<file path="config.mk">
export PLATFORM = ihp-sg13g2
export DESIGN_NAME = cp0_irq_sequencer
export DESIGN_NICKNAME = d
export VERILOG_FILES = /design/src/rtl/cp0_irq_sequencer_pkg.sv /design/src/rtl/cp0_irq_sequencer_prio_enc.sv /design/src/rtl/cp0_irq_sequencer.sv
export SDC_FILE = /design/constraint.sdc
export NUM_CORES = 1
export LEC_CHECK = 0
export BUFFER_PORTS_ARGS = -buffer_cell sg13g2_buf_2
export CAP_MARGIN = 20
export CORE_MARGIN = 24
export CORE_UTILIZATION = 51
export DETAILED_ROUTE_END_ITERATION = 12
export PLACE_DENSITY = 0.88
export SYNTH_ARGS = -nofsm -noshare
export SYNTH_HDL_FRONTEND = slang
export SYNTH_HIERARCHICAL = 1
export SYNTH_SLANG_ARGS = --single-unit
</file>
<file path="constraint.sdc">
create_clock -name clk -period 2.3 [get_ports clk]
set_input_delay 0.115 -clock clk [delete_from_list [all_inputs] [get_ports clk]]
set_output_delay 0.115 -clock clk [all_outputs]
set_load 0.05 [all_outputs]
</file>
<file path="src/rtl/cp0_irq_sequencer_pkg.sv">
// Shared definitions for the CP0 interrupt sequencer: FSM states, CP0 register numbers,
// default handler vector layout.
package cp0_irq_sequencer_pkg;

   typedef enum logic [2:0] {
      StIdle,
      StSave,
      StJump,
      StService,
      StReturn
   } state_e;

   typedef enum logic [4:0] {
      Cp0Status = 5'd12,
      Cp0Cause  = 5'd13,
      Cp0Epc    = 5'd14
   } cp0_reg_e;

   localparam logic [31:0] DefHandlerBase = 32'h0000_0800;
   localparam logic [31:0] DefVecStride   = 32'h0000_0010;

endpackage

</file>
<file path="src/rtl/cp0_irq_sequencer_prio_enc.sv">
// Fixed-priority encoder: reports whether any request is set and the lowest set index.
module cp0_irq_sequencer_prio_enc #(
   parameter int unsigned N = 3,
   parameter int unsigned W = 2
) (
   input  logic [N-1:0] req,
   output logic         valid,
   output logic [W-1:0] idx
);

   always_comb begin
      valid = |req;
      idx   = '0;
      // Scan downward so the lowest set index is the last one written.
      for (int i = int'(N) - 1; i >= 0; i--) begin
         if (req[i]) idx = W'(i);
      end
   end

endmodule

</file>
<file path="src/rtl/cp0_irq_sequencer.sv">
// Interrupt entry/exit sequencer: edge-detects requests, holds them pending, and drives the
// CP0 EPC/IE strobes plus PC redirects for handler entry and ERET.
module cp0_irq_sequencer
   import cp0_irq_sequencer_pkg::*;
#(
   parameter int unsigned      WIDTH        = 32,
   parameter int unsigned      NUM_IRQ      = 3,
   parameter logic [WIDTH-1:0] HANDLER_BASE = WIDTH'(DefHandlerBase),
   parameter logic [WIDTH-1:0] VEC_STRIDE   = WIDTH'(DefVecStride),
   localparam int unsigned     SrcW         = (NUM_IRQ > 1) ? $clog2(NUM_IRQ) : 1
) (
   input  logic               clk,
   input  logic               clr,
   input  logic [NUM_IRQ-1:0] irq_in,
   input  logic               ie_in,
   input  logic               insn_valid,
   input  logic [WIDTH-1:0]   pc_in,
   input  logic               eret,
   output logic               epc_we,
   output logic [WIDTH-1:0]   epc_data,
   output logic               ie_zero,
   output logic               ie_one,
   output logic               redirect,
   output logic [WIDTH-1:0]   redirect_pc,
   output logic [NUM_IRQ-1:0] irq_ack,
   output logic               busy,
   output logic [SrcW-1:0]    cur_src
);

   state_e             state_q;
   logic [NUM_IRQ-1:0] irq_q;
   logic [NUM_IRQ-1:0] pending_q;
   logic [NUM_IRQ-1:0] rise;
   logic               enc_valid;
   logic [SrcW-1:0]    enc_idx;

   assign rise = irq_in & ~irq_q;

   cp0_irq_sequencer_prio_enc #(
      .N (NUM_IRQ),
      .W (SrcW)
   ) u_prio_enc (
      .req   (pending_q),
      .valid (enc_valid),
      .idx   (enc_idx)
   );

   // A rise in the same cycle as its ack keeps the bit pending.
   always_ff @(posedge clk or posedge clr) begin
      if (clr) begin
         irq_q     <= '0;
         pending_q <= '0;
      end else begin
         irq_q     <= irq_in;
         pending_q <= (pending_q & ~irq_ack) | rise;
      end
   end

   always_ff @(posedge clk or posedge clr) begin
      if (clr) begin
         state_q     <= StIdle;
         epc_we      <= 1'b0;
         epc_data    <= '0;
         ie_zero     <= 1'b0;
         ie_one      <= 1'b0;
         redirect    <= 1'b0;
         redirect_pc <= '0;
         irq_ack     <= '0;
         busy        <= 1'b0;
         cur_src     <= '0;
      end else begin
         unique case (state_q)
            StIdle: begin
               if (ie_in && insn_valid && enc_valid) begin
                  state_q  <= StSave;
                  cur_src  <= enc_idx;
                  epc_data <= pc_in;
                  epc_we   <= 1'b1;
                  ie_zero  <= 1'b1;
                  irq_ack  <= NUM_IRQ'(1) << enc_idx;
                  busy     <= 1'b1;
               end
            end
            StSave: begin
               state_q     <= StJump;
               epc_we      <= 1'b0;
               ie_zero     <= 1'b0;
               irq_ack     <= '0;
               redirect    <= 1'b1;
               redirect_pc <= HANDLER_BASE + WIDTH'(cur_src) * VEC_STRIDE;
            end
            StJump: begin
               state_q  <= StService;
               redirect <= 1'b0;
            end
            StService: begin
               if (eret) begin
                  state_q     <= StReturn;
                  ie_one      <= 1'b1;
                  redirect    <= 1'b1;
                  redirect_pc <= epc_data;
               end
            end
            StReturn: begin
               state_q  <= StIdle;
               ie_one   <= 1'b0;
               redirect <= 1'b0;
               busy     <= 1'b0;
            end
            default: state_q <= StIdle;
         endcase
      end
   end

endmodule

</file>
==> impl_metrics.json, run 1 <==
{
  "status": "finished with violations",
  "violations": "max-fanout violations",
  "synth_seq_cells": 82,
  "postCtsResizedCells": 0,
  "fin_crit_sh_pct": 68.1,
  "final_cell_mix": "113 x buf_2, 82 x dfrbpq_1, 68 x o21ai_1",
  "dp_slack_ps": 743,
  "final_common_cell": "buf_2",
  "tightest_slew_ps": 339,
  "r2r_slack_ps": 730,
  "holdCritStartpoint": "ie_in",
  "power_density_nw_per_um2": 777,
  "tap_cells": 0,
  "grt_max_degree": 17,
  "cts.path.max_buffers": 2,
  "vias": 2713,
  "hold_buffers": 35,
  "clock-sinks": 82,
  "cp-start-kind": "flop",
  "crit_path_end_kind": "flop",
  "nets": 517,
  "irDropWorstVdd_uv": 5900,
  "grt_pass1_vias": 2850,
  "setup_violations": 0,
  "ant_nets": 0,
  "clk_pin_slew_ps": 40,
  "crit_top_cell": "buf_1",
  "worst_slack_ps": 735,
  "rsz0062_at_grt": "no",
  "first_pass_iters": 5,
  "postRouteWirelength_mm": 13.8,
  "ys_warn_count": 4,
  "hold_path_depth": 3,
  "yosysSeqAreaShare_pct": 65.6,
  "syn_to_final_growth_pct": 35.1,
  "whs_endpoint": "state_q[0]",
  "drv_cap": 0,
  "hp-class": "input pin to flop",
  "start_util_pct": 52.9,
  "drc_errors": 0,
  "die_area_sq_um": 24800,
  "fin_skew_ps": 2.66,
  "worstRegToRegCells": 7,
  "drv_fanout": 1,
  "multiInputGateArea_sq_um": 1690,
  "critPathArrivalTime_ps": 1780,
  "fmax_ghz": 0.639,
  "critical_path_required_ps": 2520,
  "critPathKind": "flop to flop",
  "finalHoldViolations": 0,
  "drive_gt1_share_pct": 26.8,
  "grtUsageTotal_pct": 7.82,
  "slowest_stage": "or4_1",
  "post_drt_via_cell_ratio": 5.55,
  "cts_tree": "done",
  "htree_levels": 4,
  "wl_per_cell_um": 28.2,
  "antenna_found_initial": 0,
  "rr_endpoint": "epc_data[15]",
  "core_area_sq_um": 11600,
  "power_leakage_uw": 0.276,
  "postCtsSetupBuffers": 0,
  "drt_iter0_markers": 258,
  "io_pins": 114,
  "path_cells": "nor2_2 -> nand2b_1 -> nand3_1 -> or4_1 -> buf_1 -> buf_1 -> mux2_1",
  "die_x_um": 158,
  "r2r-start": "pending_q[0]",
  "syn_avg_cell_area_sq_um": 20.8,
  "timing.final.max_slew_violations": 0,
  "setup-tns-final_ps": 0,
  "cp_slowest_stage_delay_ps": 290,
  "fillers": 502,
  "place_hpwl_mm": 10.4,
  "area.sequential_sq_um": 4020,
  "syn-cell-area_sq_um": 6130,
  "slew_headroom_pct": 86.5,
  "fin_crit_ps": 1570,
  "synthCells": 294,
  "grt_pass1_wl_mm": 21.2,
  "gr-total-overflow": 0,
  "cts-root-buf": "buf_4",
  "clk_latency_ps": 330,
  "syn_nets": 334,
  "die_h_um": 158,
  "place_congestion": 0.537,
  "port_buffers": 113,
  "synth.distinct_cells": 22,
  "cts_made_buffers": 17,
  "crit_fanout": 8,
  "num_rows": 28,
  "diodes": 0
}
## layer usage
layer / GRT usage, % / wire length [um] / up-vias
Metal5: 0 / 0 / -
Metal1: - / - / 1426
Metal3: 11.1 / 5660 / 69
Metal4: 0 / 324 / 0
Metal2: 21.4 / 7820 / 1218
## cell families after synthesis
| kind of cell | synth area share, % |
|---|---|
| AOI/OAI and AO/OA | 12.6 |
| buffers and inverters | 6.87 |
| DFF | 65.6 |
| muxes | 10.1 |
| and+or+nand+nor | 4.95 |
## layout make-up
type / count / area share, %
Clock buffer: 17 / 4.74
Clock inverter: 14 / 0.921
Multi-Input combinational cell: 147 / 20.4
Timing Repair Buffer: 183 / 22.4
Sequential cell: 82 / 48.5
Inverter: 46 / 3.03
## per-stage QoR
stage | utilization, % | area (sq um) | total power [uW] | hold slack, ps | instances
2_1_floorplan | - | 6130 | 4740 | 147 | 294
3_3_place_gp | 62.5 | 7240 | 5430 | 213 | 423
3_5_place_dp | 62.5 | 7240 | 5500 | 214 | 423
4_1_cts | 71.4 | 8280 | 6460 | 69.1 | 489
5_1_grt | 71.4 | 8280 | 6750 | 61.3 | 489
6_report | 71.4 | 8280 | 6430 | 81.7 | 489
## worst max path at each step
stage | start | endpoint | slack [ps] | depth (start not counted)
2_1_floorplan | clr | busy | 560 | 1
5_1_grt | pending_q[1] | epc_data[22] | 610 | 7
3_3_place_gp | state_q[1] | redirect_pc[18] | 830 | 6
6_report | pending_q[0] | epc_data[15] | 730 | 7
3_5_place_dp | pending_q[0] | epc_data[18] | 740 | 7
4_1_cts | pending_q[0] | epc_data[18] | 740 | 7
## synth_stat cells (all sizes together)
| cell | instances | share of area [%] |
|---|---|---|
| dfrbpq | 82 | 66 |
| o21ai | 68 | 10 |
| inv | 46 | 4.1 |
| mux2 | 34 | 10 |
| buf | 19 | 2.8 |
| nand2b | 9 | 1.3 |
| or2 | 7 | 1.0 |
| a22oi | 5 | 0.89 |
| nor2b | 5 | 0.74 |
| a221oi | 4 | 0.95 |
| a21oi | 3 | 0.44 |
| nor3 | 3 | 0.44 |
| nand3 | 2 | 0.30 |
| nand3b | 2 | 0.41 |
| nor2 | 2 | 0.30 |
| a21o | 1 | 0.21 |
| and2 | 1 | 0.15 |
| or4 | 1 | 0.24 |
## registers in the layout (all words and copies together) (netlist names)
signal       count
ie_one           1
redirect_pc     32
irq_q            3
cur_src          2
epc_data        32
redirect         1
irq_ack          3
pending_q        3
state_q          3
ie_zero          1
busy             1
## power breakdown
part	internal [uW]	switching [uW]
logic	744	1630
clock network	543	377
registers	2830	297
## worst max-delay path: cells and delay by family, from the launching register on
family	cells	cell delay, ps
mux	1	190
buf+inv	2	470
flops	1	200
simple gates	4	590
No activity file was read; power rests on OpenSTA's default activity.
==> run 2, diff against run 1 <==
--- a/config.mk
+++ b/config.mk
@@ -8,9 +8,9 @@
 export BUFFER_PORTS_ARGS = -buffer_cell sg13g2_buf_2
 export CAP_MARGIN = 20
 export CORE_MARGIN = 24
-export CORE_UTILIZATION = 51
+export CORE_UTILIZATION = 46
 export DETAILED_ROUTE_END_ITERATION = 12
-export PLACE_DENSITY = 0.88
+export PLACE_DENSITY = 0.84
 export SYNTH_ARGS = -nofsm -noshare
 export SYNTH_HDL_FRONTEND = slang
 export SYNTH_HIERARCHICAL = 1
==> constraint.sdc (replaced) <==
create_clock -name clk -period 1.3 [get_ports clk]
set_input_delay 0.065 -clock clk [delete_from_list [all_inputs] [get_ports clk]]
set_output_delay 0.065 -clock clk [all_outputs]
set_load 0.05 [all_outputs]
==> impl_metrics.json, run 2 (synthesis results as in run 1) <==
{
  "fin_crit_sh_pct": 87.9,
  "tightest_slew_ps": 230,
  "hp-class": "input pin to flop",
  "dp.cells": 427,
  "fillers": 589,
  "die_area_sq_um": 26700,
  "critPathArrivalTime_ps": 1360,
  "grtUsageTotal_pct": 7.34,
  "htree_levels": 4,
  "drc_errors": 0,
  "design_area_sq_um": 8350,
  "power_density_nw_per_um2": 1370,
  "clock-sinks": 82,
  "place_hpwl_mm": 10.7,
  "holdCritStartpoint": "eret",
  "crit_fanout": 8,
  "antenna_found_initial": 0,
  "critical_path_required_ps": 1510,
  "die_x_um": 163,
  "clk_pin_slew_ps": 30,
  "fin_crit_ps": 1140,
  "diodes": 0,
  "nets": 522,
  "grt_pass1_wl_mm": 21.1,
  "ant_nets": 0,
  "gr-total-overflow": 0,
  "dp_slack_ps": 180,
  "postCtsResizedCells": 0,
  "grt_pass1_vias": 2827,
  "die_h_um": 163,
  "drive_gt1_share_pct": 28.5,
  "post_drt_via_cell_ratio": 5.57,
  "cts_made_buffers": 17,
  "postCtsSetupBuffers": 0,
  "drv_fanout": 1,
  "status": "finished with violations",
  "place_congestion": 0.564,
  "crit_path_end_kind": "flop",
  "vias": 2751,
  "port_buffers": 113,
  "finalHoldViolations": 0,
  "start_util_pct": 48.5,
  "hold_buffers": 36,
  "cts_tree": "done",
  "timing.final.max_slew_violations": 0,
  "rr_endpoint": "epc_data[21]",
  "r2r_slack_ps": 160,
  "violations": "max-fanout violations",
  "tap_cells": 0,
  "syn_to_final_growth_pct": 36.3,
  "fmax_ghz": 0.875,
  "power_leakage_uw": 0.338,
  "fin_skew_ps": 3.04,
  "setup_violations": 0,
  "drt_iter0_markers": 210,
  "cts.path.max_buffers": 2,
  "slew_headroom_pct": 90.8,
  "io_pins": 114,
  "r2r-start": "pending_q[1]",
  "final_common_cell": "buf_2",
  "hold_path_depth": 4,
  "cp-start-kind": "flop",
  "irDropWorstVdd_uv": 11100,
  "first_pass_iters": 5,
  "fin_cells": 494,
  "clk_latency_ps": 340,
  "dpl-instance-area_sq_um": 7290,
  "cts-root-buf": "buf_4",
  "core_area_sq_um": 12600,
  "worst_slack_ps": 158,
  "drv_cap": 0,
  "setup-tns-final_ps": 0,
  "whs_endpoint": "state_q[1]",
  "grt_max_degree": 17,
  "postRouteWirelength_mm": 14.1,
  "num_rows": 29,
  "critPathKind": "flop to flop",
  "worstRegToRegCells": 7,
  "rsz0062_at_grt": "no",
  "top_regs": "epc_data (32), redirect_pc (32)",
  "final_cell_mix": "120 x buf_2, 82 x dfrbpq_1, 68 x o21ai_1",
  "wl_per_cell_um": 28.5,
  "fin_util_pct": 66.1
}
-- run 2: cell count changes in the layout (fill, tap and decap cells not counted), sizes merged --
cell         before  now
buf             165  169
dlygate4sd3      35   36
-- run 2: worst max-delay path: stages, from the launching register on --
cell	delay [ps]
dfrbpq_1	210
nor2_2	50
nand2b_1	40
nand3_1	90
or4_1	190
buf_4	120
buf_2	150
mux2_1	170
-- run 2: cell type report --
type | instances | area, sq um | area share, %
multi-input combinational | 147 | 1690 | 20.2
inverter | 46 | 252 | 3.02
timing repair buffer | 188 | 1920 | 23.0
clock buffer | 17 | 392 | 4.69
clock inverter | 14 | 76.2 | 0.913
sequential | 82 | 4020 | 48.1
-- run 2: through the flow --
step | hold WS, ps | power, uW
floorplan | 97.2 | 8370
global placement | 163 | 9650
detailed placement | 164 | 9770
CTS | 20.6 | 11500
global route | 36.6 | 12000
finish | 45.1 | 11400
-- run 2: worst max path at each step --
stage / start / cells after the start / slack, ps / end
2_1_floorplan: pending_q[1] / 7 / 190 / cur_src[0]
5_1_grt: pending_q[1] / 7 / 90 / epc_data[21]
4_1_cts: pending_q[1] / 7 / 160 / epc_data[20]
6_report: pending_q[1] / 7 / 160 / epc_data[21]
3_5_place_dp: pending_q[1] / 7 / 180 / epc_data[20]
3_3_place_gp: pending_q[1] / 7 / 240 / epc_data[20]
-- run 2: power by group --
group / switching (uW) / internal, uW
registers: 535 / 5020
clock network: 659 / 960
logic: 2890 / 1340
total: 4080 / 7310
-- run 2: per-layer routing --
metal	track usage, %	wire [um]	up-vias
Metal2	19.6	7970	1270
Metal1	-	-	1434
Metal5	0	0	-
Metal3	10.7	5860	47
Metal4	0	232	0
